This design was run with modified .lib files in place of the original ASAP7 PDK's. Gate delays, capacitances and power were changed (see the excerpt below), so these are not the results of the original ASAP7. The PDK's .lef, .gds and wire RC files are unchanged.

## src/rtl/instr_fetch.sv

```systemverilog
// Instruction fetch stage: owns the program counter, issues word reads on the
// instruction bus, hands fetched words to decode and stalls the core while no
// word is available. Redirects from execute replace the sequential increment.
module instr_fetch #(
  parameter logic [31:0] RESET_PC = 32'h0000_0000
) (
  input  logic        clk,
  input  logic        nrst,
  input  logic        i_exec_stall,
  input  logic        i_mem_stall,
  output logic        o_fetch_stall,
  input  logic        i_jump_valid,
  input  logic [31:0] i_jump_addr,
  output logic [31:0] o_instr,
  output logic [31:0] o_pc,
  output logic [31:0] o_IAddr,
  output logic        o_IRd,
  input  logic [31:0] i_IData,
  input  logic        i_IRdy
);

  localparam logic [31:0] NOP = 32'h0000_0000;

  typedef enum logic [1:0] {
    S_START = 2'd0,
    S_FETCH = 2'd1,
    S_HOLD  = 2'd2
  } state_t;

  state_t      state_q, state_d;
  logic [31:0] pc_q, pc_d;
  logic [31:0] buf_q, buf_d;

  logic        fetch_stall;
  logic        advance;
  logic        jump_take;
  logic [31:0] jump_tgt;
  logic [31:0] pc_inc;

  assign jump_tgt  = i_jump_addr & ~32'h3;
  assign pc_inc    = pc_q + 32'd4;
  assign advance   = !i_exec_stall && !i_mem_stall && !fetch_stall;
  assign jump_take = i_jump_valid && advance;

  // The bus address and the reported pc are always the current program counter;
  // a read is requested only while waiting for a word.
  assign o_IAddr       = pc_q;
  assign o_pc          = pc_q;
  assign o_IRd         = (state_q == S_FETCH);
  assign o_fetch_stall = fetch_stall;

  // Fetch stalls during the post-reset bubble and while the bus has not answered.
  always_comb begin
    fetch_stall = 1'b1;
    case (state_q)
      S_START: fetch_stall = 1'b1;
      S_FETCH: fetch_stall = !i_IRdy;
      S_HOLD:  fetch_stall = 1'b0;
      default: fetch_stall = 1'b1;
    endcase
  end

  // Word handed to decode; a redirect in the same cycle squashes it to a NOP.
  always_comb begin
    o_instr = NOP;
    case (state_q)
      S_FETCH: if (i_IRdy && !jump_take) o_instr = i_IData;
      S_HOLD:  if (!jump_take) o_instr = buf_q;
      default: o_instr = NOP;
    endcase
  end

  // Next pc, hold buffer and state: advance or redirect when the core moves,
  // park the returned word in the buffer when the core is stalled.
  always_comb begin
    state_d = state_q;
    pc_d    = pc_q;
    buf_d   = buf_q;
    case (state_q)
      S_START: state_d = S_FETCH;
      S_FETCH: begin
        if (i_IRdy) begin
          if (jump_take) begin
            pc_d = jump_tgt;
          end else if (advance) begin
            pc_d = pc_inc;
          end else begin
            buf_d   = i_IData;
            state_d = S_HOLD;
          end
        end
      end
      S_HOLD: begin
        if (advance) begin
          pc_d    = jump_take ? jump_tgt : pc_inc;
          state_d = S_FETCH;
        end
      end
      default: state_d = S_START;
    endcase
  end

  // State registers; reset drops the read request immediately and restarts at RESET_PC.
  always_ff @(posedge clk or negedge nrst) begin
    if (!nrst) begin
      state_q <= S_START;
      pc_q    <= RESET_PC;
      buf_q   <= NOP;
    end else begin
      state_q <= state_d;
      pc_q    <= pc_d;
      buf_q   <= buf_d;
    end
  end

endmodule

```

## config.mk

```make
export PLATFORM = asap7
export DESIGN_NAME = instr_fetch
export DESIGN_NICKNAME = d
export VERILOG_FILES = /design/src/rtl/instr_fetch.sv
export SDC_FILE = /design/constraint.sdc
export NUM_CORES = 1
export LEC_CHECK = 0
export ABC_AREA = 1
export ABC_CLOCK_PERIOD_IN_PS = 499
export BUFFER_PORTS_ARGS = -buffer_cell BUFx4_ASAP7_75t_R
export CELL_PAD_IN_SITES_DETAIL_PLACEMENT = 1
export CELL_PAD_IN_SITES_GLOBAL_PLACEMENT = 2
export CORE_MARGIN = 1
export CORE_UTILIZATION = 35
export CORNER = WC
export CTS_CLUSTER_DIAMETER = 50
export CTS_CLUSTER_SIZE = 10
export DETAILED_ROUTE_END_ITERATION = 10
export PLACE_DENSITY_LB_ADDON = 0.2
export RECOVER_POWER = 25
export SYNTH_ARGS = -nofsm -noshare
export SYNTH_HDL_FRONTEND = slang
export SYNTH_SLANG_ARGS = --single-unit
export WC_NLDM_LIB_FILES = /design/modified/asap7sc7p5t_AO_RVT_SS_nldm_211120.lib /design/modified/asap7sc7p5t_INVBUF_RVT_SS_nldm_220122.lib /design/modified/asap7sc7p5t_OA_RVT_SS_nldm_211120.lib /design/modified/asap7sc7p5t_SIMPLE_RVT_SS_nldm_211120.lib /design/modified/asap7sc7p5t_SEQ_RVT_SS_nldm_220123.lib
```

## constraint.sdc

```tcl
# times in ps, capacitances in fF
create_clock -name clk -period 499 [get_ports clk]
set_input_delay 49.9 -clock clk [delete_from_list [all_inputs] [get_ports clk]]
set_output_delay 49.9 -clock clk [all_outputs]
set_load 5 [all_outputs]
```

## asap7_excerpts/config.mk

```make
# Excerpt of asap7/config.mk
# A value set with ?= is a default, which the design's own settings replace.
export DONT_USE_CELLS          = *x1p*_ASAP7* *xp*_ASAP7*
export DONT_USE_CELLS          += SDF* ICG*
export IO_PLACER_H             ?= M4
export IO_PLACER_V             ?= M5
export MIN_ROUTING_LAYER       ?= M2
export MIN_CLK_ROUTING_LAYER   ?= M4
export MAX_ROUTING_LAYER       ?= M7
```

## asap7_excerpts/tech.lef

```lef
# Excerpt of asap7/lef/asap7_tech_1x_201209.lef
LAYER M1
  TYPE ROUTING ;
  DIRECTION VERTICAL ;
  PITCH 0.036 ;
  WIDTH 0.018 ;
END M1
LAYER M2
  TYPE ROUTING ;
  DIRECTION HORIZONTAL ;
  WIDTH 0.018 ;
  PITCH 0.045 0.036 ;
END M2
LAYER M3
  TYPE ROUTING ;
  DIRECTION VERTICAL ;
  PITCH 0.036 ;
  WIDTH 0.018 ;
END M3
LAYER M4
  TYPE ROUTING ;
  DIRECTION HORIZONTAL ;
  PITCH 0.048 ;
  WIDTH 0.024 ;
END M4
LAYER M5
  TYPE ROUTING ;
  DIRECTION VERTICAL ;
  PITCH 0.048 ;
  WIDTH 0.024 ;
END M5
LAYER M6
  TYPE ROUTING ;
  DIRECTION HORIZONTAL ;
  PITCH 0.064 ;
  WIDTH 0.032 ;
END M6
LAYER M7
  TYPE ROUTING ;
  DIRECTION VERTICAL ;
  PITCH 0.064 ;
  WIDTH 0.032 ;
  TYPE ROUTING ;
  DIRECTION VERTICAL ;
END M7
# Excerpt of asap7/lef/asap7sc7p5t_28_R_1x_220121a.lef
SITE asap7sc7p5t
  CLASS CORE ;
  SIZE 0.054 BY 0.270 ;
END asap7sc7p5t
```

## asap7_excerpts/setRC.tcl

```tcl
# Excerpt of asap7/setRC.tcl
# Resistance in kohm and capacitance in fF, per um of wire. Final timing uses extracted values instead.
set_layer_rc -layer M2 -resistance 4.62311E-02 -capacitance 1.84542E-01
set_layer_rc -layer M3 -resistance 3.63251E-02 -capacitance 1.53955E-01
set_layer_rc -layer M4 -resistance 2.03083E-02 -capacitance 1.89434E-01
set_layer_rc -layer M5 -resistance 1.93005E-02 -capacitance 1.71593E-01
set_layer_rc -layer M6 -resistance 1.18619E-02 -capacitance 1.76146E-01
set_layer_rc -layer M7 -resistance 1.25311E-02 -capacitance 1.47030E-01
set_wire_rc -signal -resistance 3.23151E-02 -capacitance 1.73323E-01
set_wire_rc -clock -resistance 5.13971E-02 -capacitance 1.44549E-01
```

## asap7_excerpts/modified/cells.lib

```liberty
/* modified .lib: these are not the original PDK's values */
/* An excerpt, not the whole library; the values are the modified ones that the flow read. Cells:
   for some kinds of gate, the type with the most total area after synthesis (run 1). It also covers
   part of the worst setup path after synthesis (run 1). Delay tables are given for some arcs of
   that path, cut to the rows and columns near its slews and loads. Further tables are examples,
   with their first few index points only. Units and nominal conditions, the same in each file, are
   given once. Other cells, attributes and tables are omitted. */
/* /design/modified/asap7sc7p5t_AO_RVT_SS_nldm_211120.lib (modified) */
library (asap7sc7p5t_AO_RVT_SS_nldm_211120) {
  delay_model : table_lookup;
  capacitive_load_unit (1,ff);
  leakage_power_unit : "1pW";
  time_unit : "1ps";
  voltage_unit : "1V";
  nom_voltage : 0.63;
  lu_table_template (delay_template_7x7_x1) {
    variable_1 : input_net_transition;
    variable_2 : total_output_net_capacitance;
  }
  cell (AO21x1_ASAP7_75t_R) {
    area : 0.08748;
    pin (Y) {
      direction : output;
      function : "(A1 * A2) + (B)";
      timing () {
        related_pin : "A2";
        timing_sense : positive_unate;
        timing_type : combinational;
        cell_rise (delay_template_7x7_x1) {
          index_1 ("40, 80, 160");
          index_2 ("0.72, 1.44");
          values ( \
            "20.8804, 24.0339", \
            "25.3888, 28.6021", \
            "31.8874, 35.2016" \
          );
        }
      }
    }
    pin (A1) {
      direction : input;
      capacitance : 0.421895;
    }
    pin (A2) {
      direction : input;
      capacitance : 0.433167;
    }
    pin (B) {
      direction : input;
      capacitance : 0.433896;
    }
  }
  cell (AOI21x1_ASAP7_75t_R) {
    area : 0.11664;
    leakage_power () {
      value : 2821.68;
    }
    pin (Y) {
      direction : output;
      function : "(!A1 * !B) + (!A2 * !B)";
    }
    pin (A1) {
      direction : input;
      capacitance : 0.844149;
    }
    pin (A2) {
      direction : input;
      capacitance : 0.725989;
    }
    pin (B) {
      direction : input;
      capacitance : 0.874407;
    }
  }
}
/* /design/modified/asap7sc7p5t_INVBUF_RVT_SS_nldm_220122.lib (modified) */
library (asap7sc7p5t_INVBUF_RVT_SS_nldm_211120) {
  lu_table_template (delay_template_7x7_x1) {
    variable_1 : input_net_transition;
    variable_2 : total_output_net_capacitance;
  }
  power_lut_template (power_template_7x7_x1) {
    variable_1 : input_transition_time;
    variable_2 : total_output_net_capacitance;
  }
  cell (BUFx2_ASAP7_75t_R) {
    area : 0.0729;
    leakage_power () {
      value : 2074.49;
    }
    pin (Y) {
      direction : output;
      function : "A";
      timing () {
        related_pin : "A";
        timing_sense : positive_unate;
        timing_type : combinational;
        cell_fall (delay_template_7x7_x1) {
          index_1 ("20, 40");
          index_2 ("2.88, 5.76, 11.52");
          values ( \
            "21.0599, 25.484, 33.6052", \
            "25.0015, 29.408, 37.4449" \
          );
        }
      }
    }
    pin (A) {
      direction : input;
      capacitance : 0.57741;
    }
  }
  cell (BUFx3_ASAP7_75t_R) {
    area : 0.08748;
    pin (Y) {
      direction : output;
      function : "A";
      timing () {
        related_pin : "A";
        timing_sense : positive_unate;
        timing_type : combinational;
        cell_rise (delay_template_7x7_x1) {
          index_1 ("5, 10, 20, 40");
          index_2 ("2.88, 5.76, 11.52");
          values ( \
            "14.2169, 17.964, 25.0463", \
            "15.2005, 18.9548, 26.0404", \
            "17.2912, 21.0403, 28.1235", \
            "21.0703, 24.8026, 31.8807" \
          );
        }
      }
    }
    pin (A) {
      direction : input;
      capacitance : 0.669986;
    }
  }
  cell (INVx1_ASAP7_75t_R) {
    area : 0.04374;
    leakage_power () {
      value : 693.015;
    }
    pin (Y) {
      direction : output;
      function : "!A";
      timing () {
        related_pin : "A";
        timing_sense : negative_unate;
        timing_type : combinational;
        cell_rise (delay_template_7x7_x1) {
          index_1 ("5, 10, 20");
          index_2 ("0.72, 1.44");
          values ( \
            "9.04179, 13.3072", \
            "10.652, 14.9468", \
            "13.8411, 18.2262" \
          );
        }
      }
      internal_power () {
        related_pin : "A";
        rise_power (power_template_7x7_x1) {
          index_1 ("5, 10, 20");
          index_2 ("0.72, 1.44, 2.88");
          values ( \
            "0.152447, 0.1548, 0.156473", \
            "0.148089, 0.151443, 0.153415", \
            "0.143095, 0.145415, 0.147886" \
          );
        }
      }
    }
    pin (A) {
      direction : input;
      capacitance : 0.61928;
    }
  }
}
/* /design/modified/asap7sc7p5t_OA_RVT_SS_nldm_211120.lib (modified) */
library (asap7sc7p5t_OA_RVT_SS_nldm_211120) {
  lu_table_template (delay_template_7x7_x1) {
    variable_1 : input_net_transition;
    variable_2 : total_output_net_capacitance;
  }
  cell (OA22x2_ASAP7_75t_R) {
    area : 0.1458;
    leakage_power () {
      value : 2683.65;
    }
    pin (Y) {
      direction : output;
      function : "(A1 * B1) + (A1 * B2) + (A2 * B1) + (A2 * B2)";
      timing () {
        related_pin : "A1";
        timing_sense : positive_unate;
        timing_type : combinational;
        cell_rise (delay_template_7x7_x1) {
          index_1 ("5, 10, 20");
          index_2 ("1.44, 2.88, 5.76");
          values ( \
            "25.2788, 29.9428, 38.0769", \
            "26.5078, 31.1899, 39.3107", \
            "29.2263, 33.8989, 42.0145" \
          );
        }
      }
    }
    pin (A1) {
      direction : input;
      capacitance : 0.616721;
    }
    pin (A2) {
      direction : input;
      capacitance : 0.663264;
    }
    pin (B1) {
      direction : input;
      capacitance : 0.562115;
    }
    pin (B2) {
      direction : input;
      capacitance : 0.626275;
    }
  }
}
/* /design/modified/asap7sc7p5t_SIMPLE_RVT_SS_nldm_211120.lib (modified) */
library (asap7sc7p5t_SIMPLE_RVT_SS_nldm_211120) {
  lu_table_template (delay_template_7x7_x1) {
    variable_1 : input_net_transition;
    variable_2 : total_output_net_capacitance;
  }
  power_lut_template (power_template_7x7_x1) {
    variable_1 : input_transition_time;
    variable_2 : total_output_net_capacitance;
  }
  cell (AND2x2_ASAP7_75t_R) {
    area : 0.08748;
    leakage_power () {
      value : 2710.15;
    }
    pin (Y) {
      direction : output;
      function : "(A * B)";
      timing () {
        related_pin : "A";
        timing_sense : positive_unate;
        timing_type : combinational;
        cell_rise (delay_template_7x7_x1) {
          index_1 ("5, 10");
          index_2 ("1.44, 2.88, 5.76");
          values ( \
            "28.3316, 34.0124, 44.018", \
            "29.7593, 35.4373, 45.4499" \
          );
        }
      }
    }
    pin (A) {
      direction : input;
      capacitance : 0.425121;
    }
    pin (B) {
      direction : input;
      capacitance : 0.465869;
    }
  }
  cell (NAND2x1_ASAP7_75t_R) {
    area : 0.08748;
    leakage_power () {
      value : 1968.41;
    }
    pin (Y) {
      direction : output;
      function : "(!A) + (!B)";
      timing () {
        related_pin : "A";
        timing_sense : negative_unate;
        timing_type : combinational;
        cell_rise (delay_template_7x7_x1) {
          index_1 ("20, 40, 80");
          index_2 ("1.44, 2.88, 5.76");
          values ( \
            "22.6087, 31.0787, 47.8212", \
            "29.2886, 37.9057, 54.3175", \
            "39.6179, 50.691, 68.1188" \
          );
        }
      }
    }
    pin (A) {
      direction : input;
      capacitance : 1.10063;
    }
    pin (B) {
      direction : input;
      capacitance : 1.10009;
    }
  }
  cell (NOR2x1_ASAP7_75t_R) {
    area : 0.08748;
    leakage_power () {
      value : 1406.63;
    }
    pin (Y) {
      direction : output;
      function : "(!A * !B)";
      timing () {
        related_pin : "A";
        timing_sense : negative_unate;
        timing_type : combinational;
        cell_rise (delay_template_7x7_x1) {
          index_1 ("20, 40, 80");
          index_2 ("1.44, 2.88, 5.76");
          values ( \
            "17.5726, 24.635, 38.5759", \
            "21.2105, 28.6305, 42.6109", \
            "25.8235, 34.7017, 50.175" \
          );
        }
      }
      internal_power () {
        related_pin : "B";
        rise_power (power_template_7x7_x1) {
          index_1 ("5, 10, 20");
          index_2 ("0.72, 1.44");
          values ( \
            "0.209504, 0.212553", \
            "0.203887, 0.207544", \
            "0.199355, 0.20233" \
          );
        }
      }
    }
    pin (A) {
      direction : input;
      capacitance : 0.799174;
    }
    pin (B) {
      direction : input;
      capacitance : 0.812306;
    }
  }
  cell (NOR2x2_ASAP7_75t_R) {
    area : 0.1458;
    pin (Y) {
      direction : output;
      function : "(!A * !B)";
      timing () {
        related_pin : "B";
        timing_sense : negative_unate;
        timing_type : combinational;
        cell_fall (delay_template_7x7_x1) {
          index_1 ("10, 20");
          index_2 ("2.88, 5.76, 11.52");
          values ( \
            "11.9629, 17.4357, 28.0809", \
            "14.7625, 20.1826, 30.964" \
          );
        }
      }
    }
    pin (A) {
      direction : input;
      capacitance : 1.53861;
    }
    pin (B) {
      direction : input;
      capacitance : 1.63814;
    }
  }
  cell (OR3x1_ASAP7_75t_R) {
    area : 0.08748;
    leakage_power () {
      value : 1898.75;
    }
    pin (Y) {
      direction : output;
      function : "(A) + (B) + (C)";
      timing () {
        related_pin : "A";
        timing_sense : positive_unate;
        timing_type : combinational;
        cell_rise (delay_template_7x7_x1) {
          index_1 ("5, 10");
          index_2 ("0.72, 1.44, 2.88");
          values ( \
            "10.973, 13.7528, 19.0796", \
            "11.9677, 14.7612, 20.1131" \
          );
        }
      }
    }
    pin (A) {
      direction : input;
      capacitance : 0.543687;
    }
    pin (B) {
      direction : input;
      capacitance : 0.505794;
    }
    pin (C) {
      direction : input;
      capacitance : 0.50631;
    }
  }
  cell (TIEHIx1_ASAP7_75t_R) {
    area : 0.04374;
    leakage_power () {
      value : 1.38808;
    }
    pin (H) {
      direction : output;
      function : "1";
    }
  }
  cell (XOR2x2_ASAP7_75t_R) {
    area : 0.16038;
    leakage_power () {
      value : 6385.57;
    }
    pin (Y) {
      direction : output;
      function : "(A * !B) + (!A * B)";
      timing () {
        related_pin : "A";
        timing_sense : positive_unate;
        timing_type : combinational;
        when : "!B";
        cell_rise (delay_template_7x7_x1) {
          index_1 ("5, 10");
          index_2 ("1.44, 2.88");
          values ( \
            "19.114, 22.6469", \
            "19.9568, 23.4822" \
          );
        }
      }
    }
    pin (A) {
      direction : input;
      capacitance : 0.79642;
    }
    pin (B) {
      direction : input;
      capacitance : 0.847087;
    }
  }
}
/* /design/modified/asap7sc7p5t_SEQ_RVT_SS_nldm_220123.lib (modified) */
library (asap7sc7p5t_SEQ_RVT_SS_nldm_220123) {
  lu_table_template (delay_template_7x7) {
    variable_1 : input_net_transition;
    variable_2 : total_output_net_capacitance;
  }
  power_lut_template (passive_power_template_7x1) {
    variable_1 : input_transition_time;
  }
  cell (DFFASRHQNx1_ASAP7_75t_R) {
    area : 0.37908;
    leakage_power () {
      value : 8168.96;
    }
    pin (QN) {
      direction : output;
      function : "IQN";
      timing () {
        related_pin : "CLK";
        timing_sense : non_unate;
        timing_type : rising_edge;
        cell_fall (delay_template_7x7) {
          index_1 ("5, 10, 20");
          index_2 ("1.44, 2.88, 5.76");
          values ( \
            "50.2311, 58.1806, 69.6886", \
            "51.2689, 59.22, 70.7202", \
            "53.3286, 61.2825, 72.7877" \
          );
        }
      }
    }
    pin (CLK) {
      direction : input;
      capacitance : 0.399263;
      internal_power () {
        when : "(!D * !RESETN * !SETN * !QN)";
        rise_power (passive_power_template_7x1) {
          index_1 ("5, 10");
          values ( \
            "0.309911, 0.307616" \
          );
        }
      }
    }
    pin (D) {
      direction : input;
      capacitance : 0.485586;
    }
    pin (RESETN) {
      direction : input;
      capacitance : 0.647703;
    }
    pin (SETN) {
      direction : input;
      capacitance : 0.944297;
    }
    ff (IQN,IQNN) {
      clear : "!SETN";
      clocked_on : "CLK";
      next_state : "!D";
      preset : "!RESETN";
    }
  }
}
```

The following results are with the modified .lib, not the original.
# Yosys cells after proc, flatten, opt, wreduce, memory -nomap -nowiden
# Index checks and enable logic that the tools add are counted.
[word_totals] output_inout_bits=98 wordCells=42 inputBits=70 register_bits=66
[op_classes] reduce_logical=14 add_sub_neg=1 n_bitwise=2 n_mux=15 eq_ne=7
[op_table] op="2-to-1 mux 32 bit" count=7
[op_table] op="one-hot mux 32 bit (2 select lines)" count=2
[op_table] op="adder 32 x 3 -> 32 bit, second input constant" count=1
[op_table] op="AND reduction 4 bit" count=3
[op_table] op="2-to-1 mux 2 bit" count=4
[op_table] op="inequality test 2 bit, second input constant" count=3
[op_table] op="one-hot mux 2 bit (3 select lines)" count=1
[op_table] op="zero test 1 bit" count=5
[op_table] op="logical AND 1 bit" count=4
[op_table] op="inequality test 3 x 1 -> 1 bit, second input constant" count=1
[op_table] op="== test 2 x 1 -> 1 bit, second input constant" count=1
[op_table] op="== test 2 bit, second input constant" count=1
[op_table] op="zero test 2 bit" count=1
[op_table] op="inequality test 2 x 1 -> 1 bit, second input constant" count=1
[op_table] op="NOT 1 bit" count=2
[op_table] op="one-hot mux 1 bit (2 select lines)" count=1
[op_table] op="nonzero test 2 bit" count=1

# Longest topological paths before layout
# Gate-level depths: netlist (run 1).
[logic_depth] depth_word=9 mapped_depth=9 mapped_depth_nobuf=8

# Worst setup path after synthesis (run 1)
# OpenSTA, ideal clock, no wires.
[synth_timing] kind="register to output" from="register state_q[0]" to="output o_instr[10]" path_buffers=2 slack_ps=221.4 required_ps=449.1 path_stages_with_launch=7 arrival_time_ps=227.7 path_cell_list="DFFASRHQNx1 -> NAND2x1 -> AO21x1 -> BUFx3 -> NOR2x2 -> BUFx2 -> NOR2x1"
[synth_between] elab_chain_cells=9 word_cells_on_any_way=11 classes_between="eq/ne (2); mux (4); reduce/logical (5)"
[synth_rtl] element="from (decl)" line="30" text="state_t state_q, state_d;"
[synth_rtl] element="from (signal assigned)" line="110" text="state_q <= state_d;"
[synth_rtl] element="== test 2 bit or == test 2 x 1 -> 1 bit (tied branches)" line="55, 66"
[synth_rtl] element="one-hot mux 1 bit (2 select lines)" line="55" text="case (state_q)"
[synth_rtl] element="zero test 1 bit" line="42" text="assign advance = !i_exec_stall && !i_mem_stall && !fetch_stall;"
[synth_rtl] element="logical AND 1 bit" line="42"
[synth_rtl] element="logical AND 1 bit" line="43" text="assign jump_take = i_jump_valid && advance;"
[synth_rtl] element="zero test 1 bit"
[synth_rtl] element="logical AND 1 bit" line="67" text="S_FETCH: if (i_IRdy && !jump_take) o_instr = i_IData;"
[synth_rtl] element="2-to-1 mux 32 bit" line="67"
[synth_rtl] element="one-hot mux 32 bit (2 select lines) *" line="66" text="case (state_q)"
[synth_rtl] element="to (decl)" line="14" text="output logic [31:0] o_instr,"
# Every way passes the cells marked *; elsewhere a longest branch is shown, timed or not.

# Final worst setup path (run 1)
[layout_timing] from="register state_q[1]" to="output o_instr[19]"
# The elaborated chain is that of the path after synthesis.

# The excerpt's cells in the synthesized netlist (run 1)
[synth_cells_by_type] cell_type="DFFASRHQNx1" count=64 area_um2=24.261
[synth_cells_by_type] cell_type="NOR2x1" count=88 area_um2=7.698
[synth_cells_by_type] cell_type="INVx1" count=118 area_um2=5.161
[synth_cells_by_type] cell_type="OA22x2" count=32 area_um2=4.666
[synth_cells_by_type] cell_type="BUFx2" count=63 area_um2=4.593
[synth_cells_by_type] cell_type="OR3x1" count=45 area_um2=3.937
[synth_cells_by_type] cell_type="NAND2x1" count=33 area_um2=2.887
[synth_cells_by_type] cell_type="AOI21x1" count=20 area_um2=2.333
[synth_cells_by_type] cell_type="AO21x1" count=16 area_um2=1.400
[synth_cells_by_type] cell_type="XOR2x2" count=5 area_um2=0.802
[synth_cells_by_type] cell_type="BUFx3" count=8 area_um2=0.700
[synth_cells_by_type] cell_type="NOR2x2" count=3 area_um2=0.437
[synth_cells_by_type] cell_type="AND2x2" count=2 area_um2=0.175
[synth_cells_by_type] cell_type="TIEHIx1" count=1 area_um2=0.044
[synth_cells_by_type] cell_type="other types (18)" count=147 area_um2=16.607
[synth_cells_by_type] cell_type="total" count=645 area_um2=75.699

# Slew, load and delay along the worst setup path after synthesis (run 1)
# OpenSTA, ideal clock, no wires.
[synth_path_start] kind="register to output" launch_clock_arrival_ps=0.0
[synth_arcs] cell_type="DFFASRHQNx1" pins="CLK->QN" edge_in_out="rise->fall" input_transition_ps=0.0 load_fF=3.55 arc_delay_ps=59.8 t_out_ps=59.8
[synth_arcs] cell_type="NAND2x1" pins="A->Y" edge_in_out="fall->rise" input_transition_ps=37.2 load_fF=3.42 arc_delay_ps=40.0 t_out_ps=99.8
[synth_arcs] cell_type="AO21x1" pins="A2->Y" edge_in_out="rise->rise" input_transition_ps=55.6 load_fF=0.67 arc_delay_ps=22.4 t_out_ps=122.3
[synth_arcs] cell_type="BUFx3" pins="A->Y" edge_in_out="rise->rise" input_transition_ps=10.8 load_fF=5.94 arc_delay_ps=19.3 t_out_ps=141.6
[synth_arcs] cell_type="NOR2x2" pins="B->Y" edge_in_out="rise->fall" input_transition_ps=19.1 load_fF=5.61 arc_delay_ps=19.7 t_out_ps=161.2
[synth_arcs] cell_type="BUFx2" pins="A->Y" edge_in_out="fall->fall" input_transition_ps=28.9 load_fF=7.99 arc_delay_ps=30.4 t_out_ps=191.6
[synth_arcs] cell_type="NOR2x1" pins="A->Y" edge_in_out="fall->rise" input_transition_ps=25.9 load_fF=5.00 arc_delay_ps=36.1 t_out_ps=227.7
[synth_path_end] arrival_time_ps=227.7 required_ps=449.1 slack_ps=221.4

The following results are with the modified .lib, not the original.
==> run_results.csv, run 1 <==
group,metric,value,unit
run_status,status,"completed",
setup_path,r2r-end,"o_IAddr[31]",
cts,cts_tree,"built",
timing,worst_pin_slew,253.0,ps
timing,rsz0062_at_grt,"false",
hold_path,min_path_cells,3,
cells_and_area,n_fill_cell,1512,
detailed_routing,dr_wl_m4,130,um
logic_synthesis,synthSimpleGateAreaFrac,26.50,%
placement,pre_cts_slack,151.7,ps
setup_path,r2r_cells,8,
timing,min_period,387.8,ps
global_routing,grtUsageTotal,8.653,%
timing,clock_skew,4.829,ps
setup_path,timing.reg2reg.setup_slack,178,ps
detailed_routing,route.m3.wl,953,um
detailed_routing,vias_per_cell,6.422,
timing,holdWs,22.96,ps
floorplan,die_w,16.71,um
run,cap_violations,0,
detailed_routing,ant_nets,0,
global_routing,grt_pass1_wl,3113,um
hold_path,hold_path.class,"in2reg",
placement,dpl_cell_area,93.31,um^2
floorplan,dieHeight,16.71,um
cells_and_area,layout.cells.non_filler,931,
detailed_routing,wl_m2,806,um
placement,gp_congestion,0.5449,
logic_synthesis,synthesis.area,75.70,um^2
timing,fmaxAchievable,2579,MHz
logic_synthesis,syn_avg_cell_area,0.1174,um^2
timing,drv_slew,0,
floorplan,die-area,279.1,um^2
logic_synthesis,yosysWarnings,1,
pwr,worst_ir_drop_vdd,2720,uV
pwr,power,1.051,mW
timing,setup_viol,0,
hold_path,min_from,"i_jump_addr[18]",
placement,port-buffer-count,161,
cells_and_area,final_util,44.45,%
logic_synthesis,synthAdderAreaFrac,0,%
cts,cts_setup_buffers,0,
detailed_routing,vias,5979,
cts,cts_hold_buf,0,
cells_and_area,antenna_cells,0,
cells_and_area,nNetsFinal,888,
timing,timing.final.crit_share,77.72,%
logic_synthesis,synthFlopType,"DFFASRHQNx1",
setup_path,cp_max_fo,39,
setup_path,cp.required,449,ps
setup_path,cp-startpoint,"state_q[1]",
setup_path,worstPathArrival,338,ps
setup_path,r2r-start,"state_q[0]",
logic_synthesis,ys_seq_area_share,32.05,%
cells_and_area,syn2layout_area_growth,25.29,%
cts,clk_latency,51,ps
logic_synthesis,synth_compound_area_share,25.83,%
cts,clk_pin_slew,21,ps
cells_and_area,layout-drive-gt1-share,39.25,%
pwr,leakagePower,1414,nW
detailed_routing,wire_per_inst,2.125,um
floorplan,num_io_pins,168,
detailed_routing,drc,0,
timing,relSlewSlack,20.92,%
logic_synthesis,synth-async-reset-ratio,100.0,%
logic_synthesis,synth_xor_area_share,1.059,%
placement,dp_hpwl,1500,um
timing,setup_ws,111.2,ps
global_routing,grt_start_max_net_pins,66,
detailed_routing,routed_wl,1978,um
hold_path,hold_path_end,"o_IAddr[18]",
logic_synthesis,synthDistinctLibCells,32,
cts,htreeDepth,3,
floorplan,core_area,213.4,um^2
cts,cts_resized,0,
global_routing,grt_pass1_vias,6130,
floorplan,rows,54,
setup_path,critical_path.endpoint_type,"output port",
logic_synthesis,syn_inst,645,
floorplan,start_util,35.48,%
cts,cts_made_buffers,9,
logic_synthesis,yosys_register_bits,64,
logic_synthesis,synth_comb_area_leader,"simple AND/OR/NAND/NOR gates",
cts,cts-root-buf,"BUFx4",
cells_and_area,design_area,94.84,um^2
setup_path,crit_type,"reg2out",
placement,dpl.cell_count,915,
pwr,p_per_area,11090,nW/um^2
setup_path,critPathLaunchType,"flip-flop",
detailed_routing,drt_iter0_drc,84,
cts,clock_path_buffers,2,
detailed_routing,dr.pass1.iters,2,
global_routing,overflow,0,
cts,cts.sinks,64,
timing,fin_setup_tns,0,ps
timing,hold_viol_final,0,
-- where the power goes --
part	internal [mW]	switching (mW)
clock network	0.0345	0.0470
registers	0.292	0.0545
logic	0.284	0.338
total	0.611	0.439
-- synth_stat cells, drive strengths merged (17+ instances only) --
cell type  number  area share, %
BUF            73            7.4
NAND2          35            4.2
OR2            40            4.6
AO21           17            2.0
AOI21          20            3.1
OAI21          27            4.2
OR3            45            5.2
DFFASRHQN      64             32
OA22           32            6.2
INV           121            7.1
NOR2           91             11
OA21           43            5.8
-- worst max-delay path, cell delays in order, from the launching register on --
cell         delay, ps
DFFASRHQNx1         52
INVx3               19
OR3x1               27
AO21x1              25
NOR2x2              50
BUFx6f              40
NOR2x1              27
BUFx4               29
-- logic make-up after synthesis --
kind of cell           Yosys count
buffers and inverters          194
AO/OA/AOI/OAI                  158
other                            2
flip-flops                      64
XOR/XNOR                         5
AND/OR/NAND/NOR                222
-- routing by layer --
layer  vias up  GRT usage [%]  part of all wire [%]
M7           -              0                     0
M5           0          3.023                   4.4
M6           0              0                     0
M4          98          2.331                   6.6
M3         281          17.44                    48
M1        2288              -                     -
M2        3312          19.42                    41
-- state kept, by name (all words and copies together) (netlist names) --
signal   count
state_q      2
buf_q       32
o_IAddr     30
-- how the worst max path moves through the flow --
stage | endpoint | slack [ps]
CTS | o_instr[19] | 115
global route | o_instr[11] | 100
detailed placement | o_instr[19] | 152
floorplan | o_instr[10] | 221
finish | o_instr[19] | 111
global placement | o_instr[14] | 157
-- layout by cell type (no fill, tap or decap), drive strengths merged --
master and n:
AO21 17, OR3 45, DFFASRHQN 64, AO31 6
NAND3 1, OR2 40, AOI221 1, TIEHI 64
OA22 32, AOI22 5, OAI21 27, INV 127
NAND2 35, AO22 1, OA21 43, TIELO 4
XOR2 5, AND2 2, NOR2 91, AOI21 20
OR4 4, AOI211 6, BUF 179, NOR3 3
AND3 1
-- cell type report --
cell class / instances / area (um^2) / area share (%)
Clock buffer: 10 / 1.094 / 1.153
Timing Repair Buffer: 169 / 17.12 / 18.05
Multi-Input combinational cell: 385 / 40.42 / 42.61
Inverter: 121 / 5.365 / 5.657
Sequential cell: 64 / 24.26 / 25.58
Tap cell: 108 / 3.149 / 3.321
Clock inverter: 6 / 0.4666 / 0.4919
Tie cell: 68 / 2.974 / 3.136
Note: power is estimated with default switching activity, not from simulation.
==> inputs of run 2 (changes only) <==
--- a/config.mk
+++ b/config.mk
@@ -5,13 +5,13 @@
 export SDC_FILE = /design/constraint.sdc
 export NUM_CORES = 1
 export LEC_CHECK = 0
-export ABC_AREA = 1
-export ABC_CLOCK_PERIOD_IN_PS = 499
+export ABC_AREA = 0
+export ABC_CLOCK_PERIOD_IN_PS = 310
 export BUFFER_PORTS_ARGS = -buffer_cell BUFx4_ASAP7_75t_R
 export CELL_PAD_IN_SITES_DETAIL_PLACEMENT = 1
 export CELL_PAD_IN_SITES_GLOBAL_PLACEMENT = 2
 export CORE_MARGIN = 1
-export CORE_UTILIZATION = 35
+export CORE_UTILIZATION = 29
 export CORNER = WC
 export CTS_CLUSTER_DIAMETER = 50
 export CTS_CLUSTER_SIZE = 10
==> constraint.sdc (replaced) <==
# times in ps, capacitances in fF
create_clock -name clk -period 310 [get_ports clk]
set_input_delay 31 -clock clk [delete_from_list [all_inputs] [get_ports clk]]
set_output_delay 31 -clock clk [all_outputs]
set_load 5 [all_outputs]
The following results are with the modified .lib, not the original.
==> run_results.csv, run 2 <==
group,metric,value,unit
cts,htreeDepth,3,
logic_synthesis,syn_avg_cell_area,0.1188,um^2
logic_synthesis,yosys.area.top_type,"DFFASRHQNx1",
placement,dpl.cell_count,808,
placement,port-buffer-count,161,
cts,clock_path_buffers,2,
global_routing,grtUsageTotal,7.368,%
pwr,p_per_area,18510,nW/um^2
cells_and_area,nNetsFinal,786,
logic_synthesis,synth_common_cells,"BUFx2 (118), INVx1 (78), DFFASRHQNx1 (64)",
detailed_routing,route.m3.wl,902,um
run_status,status,"finished with violations",
logic_synthesis,yosys_register_bits,64,
timing,setup_ws,-17.13,ps
logic_synthesis,yosysWarnings,1,
floorplan,rows,56,
logic_synthesis,synth_compound_area_share,25.56,%
timing,setup_viol,32,
logic_synthesis,synthDistinctLibCells,34,
cts,clk_pin_slew,20,ps
floorplan,die-area,298.2,um^2
hold_path,hold_path.class,"in2reg",
setup_path,worstPathArrival,296,ps
cells_and_area,top_register,"buf_q",
timing,min_period,327.1,ps
floorplan,start_util,29.36,%
placement,gp_congestion,0.5570,
cells_and_area,design_area,88.06,um^2
detailed_routing,vias,5554,
detailed_routing,drt_iter0_drc,139,
detailed_routing,dr_wl_m4,126,um
logic_synthesis,synthSimpleGateAreaFrac,19.67,%
cells_and_area,layout.cells.non_filler,833,
logic_synthesis,yosysMostFrequentCell,"BUFx2",
cells_and_area,layout_common_cells,"BUFx4 (137), INVx1 (77), DFFASRHQNx1 (64), TIEHIx1 (64), AO21x1 (62)",
global_routing,grt_pass1_wl,2844,um
cts,cts_tree,"built",
placement,dp_hpwl,1317,um
setup_path,crit_path_max_incr_delay,57,ps
setup_path,critPathSlowestCell,"DFFASRHQNx1",
detailed_routing,vias_per_cell,6.667,
logic_synthesis,synth_comb_area_leader,"compound AO/OA/AOI/OAI gates",
logic_synthesis,synth-async-reset-ratio,100.0,%
setup_path,critical_path.endpoint_type,"output port",
cells_and_area,largest_reg_flops,32,
timing,fmaxAchievable,3057,MHz
run,cap_violations,0,
timing,rsz0062_at_grt,"true",
floorplan,die_w,17.27,um
floorplan,dieHeight,17.27,um
logic_synthesis,synth_area_leaders,"DFFASRHQNx1 (36%), BUFx2 (13%), AO21x1 (8.0%)",
floorplan,core_area,230.2,um^2
setup_path,cp_max_fo,6,
setup_path,crit_type,"reg2out",
logic_synthesis,syn_inst,569,
setup_path,crit_top_cell,"BUFx6f",
floorplan,num_io_pins,168,
detailed_routing,ant_nets,0,
detailed_routing,drc,0,
placement,dpl_cell_area,83.00,um^2
pwr,worst_ir_drop_vdd,4491,uV
logic_synthesis,synth_xor_area_share,0,%
timing,relSlewSlack,19.92,%
cts,clk_latency,50,ps
detailed_routing,routed_wl,1860,um
logic_synthesis,synthAdderAreaFrac,0,%
logic_synthesis,synthFlopType,"DFFASRHQNx1",
global_routing,overflow,0,
timing,worst_pin_slew,256.3,ps
cts,cts.sinks,64,
pwr,leakagePower,1357,nW
cells_and_area,layout-drive-gt1-share,39.39,%
setup_path,cp.required,279,ps
logic_synthesis,synthesis.area,67.61,um^2
detailed_routing,dr.pass1.iters,3,
logic_synthesis,netlist.area_leader.share,35.89,%
cts,cts-root-buf,"BUFx4",
cells_and_area,syn2layout_area_growth,30.26,%
cts,cts_made_buffers,9,
setup_path,critPathLaunchType,"flip-flop",
run_status,violations,"negative setup slack",
detailed_routing,wl_m2,746,um
global_routing,grt_start_max_net_pins,65,
detailed_routing,wire_per_inst,2.233,um
detailed_routing,maxUsedRoutingLayer,"M5",
timing,clock_skew,4.290,ps
global_routing,grt_pass1_vias,5614,
logic_synthesis,ys_seq_area_share,35.89,%
cells_and_area,layout_commonest_cell,"BUFx4",
timing,drv_slew,0,
cells_and_area,final_util,38.25,%
setup_path,worstPathCellList,"INVx2 > AND3x1 > OA21x2 > NAND2x2 > BUFx6f > BUFx6f > AND2x4 > BUFx4f",
timing,timing.final.crit_share,105.5,%
cells_and_area,antenna_cells,0,
placement,pre_cts_slack,16.40,ps
timing,holdWs,4.648,ps
timing,hold_viol_final,0,
## run 2: per-stage QoR
step / total power, mW / TNS, ps
2_1_floorplan: 1.300 / 0
3_3_place_gp: 1.442 / 0
3_5_place_dp: 1.451 / 0
4_1_cts: 1.598 / -621.4
5_1_grt: 1.685 / -839.3
6_report: 1.630 / -508.1
## run 2: final timing paths
path / startpoint / end / slack [ps] / cells past startpoint
max: state_q[0] / o_instr[31] / -17 / 8
min: i_IData[20] / buf_q[20] / 5 / 2
max reg2reg: state_q[0] / o_IAddr[15] / 26 / 6
min reg2reg: o_IAddr[2] / o_IAddr[2] / 55 / 1
max in group asynchronous: nrst / o_IAddr[25] / 220 / 1
min in group asynchronous: nrst / buf_q[5] / 45 / 1
## run 2: layout make-up
type                            instances  area [um^2]
Sequential cell                        64        24.26
Clock buffer                           12        1.341
Inverter                               79        3.485
Fill cell                            1436        142.2
Tap cell                              112        3.266
Multi-Input combinational cell        301        32.32
Tie cell                               68        2.974
Timing Repair Buffer                  193        20.11
Clock inverter                          4       0.3062
## run 2: cells by family after synthesis
kind of cell           Yosys count
buffers and inverters          202
AO/OA/AOI/OAI                  160
AND/OR/NAND/NOR                141
flip-flops                      64
other                            2
## run 2: repair_timing
item,CTS,global route
cloned,0,3
resized for setup,9,68
setup buffers,3,4
setup endpoints to repair,32,32
pin swaps,6,10
hold buffers,0,0
## run 2: worst max-delay path, delay by kind of cell (launching register included)
family | cells | cell delay [ps]
flops | 1 | 57
simple gates | 3 | 82
compound gates | 1 | 36
buf+inv | 4 | 67
## run 2: routing by layer
layer | up-vias | global-route usage [%]
M7 | - | 0
M6 | 0 | 0
M5 | 0 | 2.655
M4 | 110 | 2.526
M3 | 284 | 14.74
M2 | 3079 | 16.16
M1 | 2081 | -
## run 2: where the power goes
group | total (mW) | internal [mW] | switching [mW]
sequential | 0.555 | 0.471 | 0.0835
combinational | 0.939 | 0.466 | 0.472
clock | 0.136 | 0.0620 | 0.0738
==> inputs of run 3 (changes only) <==
--- a/config.mk
+++ b/config.mk
@@ -13,6 +13,7 @@
 export CORE_MARGIN = 1
 export CORE_UTILIZATION = 29
 export CORNER = WC
+export CTS_BUF_LIST = BUFx16f_ASAP7_75t_R
 export CTS_CLUSTER_DIAMETER = 50
 export CTS_CLUSTER_SIZE = 10
 export DETAILED_ROUTE_END_ITERATION = 10
The following results are with the modified .lib, not the original.
==> run_results.csv, run 3 (synthesis results as in run 2) <==
group,metric,value,unit
cells_and_area,largest_reg_flops,32,
placement,dp_hpwl,1317,um
cells_and_area,antenna_cells,0,
cells_and_area,layout_common_cells,"BUFx4 (128), INVx1 (80), DFFASRHQNx1 (64), TIEHIx1 (64), AO21x1 (62)",
setup_path,cp.required,279,ps
setup_path,critPathLaunchType,"flip-flop",
cts,clk_pin_slew,9,ps
detailed_routing,dr.pass1.iters,3,
setup_path,crit_family,"simple AND/OR/NAND/NOR gates",
timing,hold_viol_final,0,
detailed_routing,wire_per_inst,2.227,um
floorplan,start_util,29.36,%
cts,cts_made_buffers,9,
run_status,status,"finished with violations",
cells_and_area,layout_commonest_cell,"BUFx4",
cells_and_area,top_register,"buf_q",
global_routing,grt_start_max_net_pins,65,
timing,worst_pin_slew,256.6,ps
timing,drv_slew,0,
detailed_routing,drc,0,
cts,cts_tree,"built",
setup_path,worstPathArrival,281,ps
detailed_routing,drt_iter0_drc,106,
cts,htreeDepth,3,
cells_and_area,n_fill_cell,1430,
placement,port-buffer-count,161,
timing,min_period,312.1,ps
detailed_routing,vias,5578,
global_routing,grtUsageTotal,7.446,%
floorplan,rows,56,
cells_and_area,final_util,39.02,%
cts,cts.sinks,64,
detailed_routing,ant_nets,0,
cells_and_area,layout-drive-gt1-share,38.80,%
cells_and_area,nNetsFinal,784,
global_routing,overflow,0,
cts,cts-root-buf,"BUFx16f",
timing,relSlewSlack,19.81,%
cts,clock_path_buffers,2,
timing,holdWs,19.24,ps
global_routing,grt_pass1_vias,5651,
floorplan,die-area,298.2,um^2
timing,rsz0062_at_grt,"true",
run,cap_violations,0,
setup_path,worstPathCellList,"INVx2 > AND3x1 > OA21x2 > NAND2x2 > BUFx6f > BUFx4f > AND2x4 > BUFx6f",
pwr,leakagePower,1418,nW
placement,gp_congestion,0.5570,
setup_path,crit_type,"reg2out",
cells_and_area,syn2layout_area_growth,32.89,%
timing,setup_viol,23,
timing,setup_ws,-2.148,ps
detailed_routing,routed_wl,1851,um
cells_and_area,multiInputGateArea,32.32,um^2
timing,fin_setup_tns,-38.21,ps
timing,timing.final.crit_share,100.7,%
setup_path,crit_top_cell,"BUFx6f",
setup_path,critPathSlowestCell,"DFFASRHQNx1",
pwr,p_per_area,19400,nW/um^2
timing,clock_skew,3.441,ps
setup_path,cp_max_fo,6,
floorplan,core_area,230.2,um^2
global_routing,grt_pass1_wl,2883,um
setup_path,crit_path_max_incr_delay,55,ps
cts,cts_hold_buf,0,
cts,clk_latency,37,ps
floorplan,die_w,17.27,um
detailed_routing,vias_per_cell,6.712,
setup_path,cp_num_buf_inv,4,
floorplan,dieHeight,17.27,um
floorplan,num_io_pins,168,
timing,fmaxAchievable,3204,MHz
setup_path,critical_path.endpoint_type,"output port",
pwr,worst_ir_drop_vdd,4986,uV
hold_path,hold_path.class,"in2reg",
cells_and_area,seq_area,24.26,um^2
run_status,violations,"negative setup slack",
[run 3: cell count changes in the layout (fill, tap and decap cells not counted), sizes merged]
cell	before	now
BUF	205	200
INV	83	86
[run 3: cell type report]
type,count,share of cell area (%)
Multi-Input combinational cell,301,35.98
Tap cell,112,3.635
Inverter,79,3.879
Clock buffer,9,3.213
Tie cell,68,3.311
Sequential cell,64,27.00
Timing Repair Buffer,191,22.49
Clock inverter,7,0.4869
[run 3: path summary, 6_finish.rpt]
check / from / endpoint / slack [ps] / cells after the start
max: state_q[0] / o_instr[7] / -2 / 8
min: i_IData[20] / buf_q[20] / 19 / 2
max reg2reg: state_q[0] / o_IAddr[15] / 28 / 6
min reg2reg: o_IAddr[2] / o_IAddr[2] / 54 / 1
max in group asynchronous: nrst / o_IAddr[25] / 205 / 1
min in group asynchronous: nrst / buf_q[5] / 60 / 1
[run 3: through the flow]
step,setup slack (ps),power [mW],cells,cell area [um^2]
global placement,20.74,1.442,808,83.00
CTS,-4.069,1.753,831,89.75
finish,-2.148,1.743,831,89.84
detailed placement,16.40,1.451,808,83.00
global route,-8.808,1.799,831,89.84
floorplan,2.398,1.300,635,70.49
[run 3: power by group]
group,switching (mW),total [mW],internal [mW]
sequential,0.0835,0.558,0.474
combinational,0.472,0.942,0.468
clock,0.0918,0.244,0.152
total,0.647,1.74,1.09
[run 3: layer usage]
metal,vias up,track usage (%),wire [um]
M1,2077,-,-
M2,3089,16.42,743
M3,303,14.93,890
M4,109,2.175,124
M5,0,2.924,93
M6,0,0,0
M7,-,0,0
[run 3: repair_timing]
action / 4_1_cts / 5_1_grt
gates resized for setup: 85 / 2
pin swaps: 4 / 3
setup endpoints to repair: 32 / 32
setup buffers: 4 / 0
gates cloned: 3 / 0
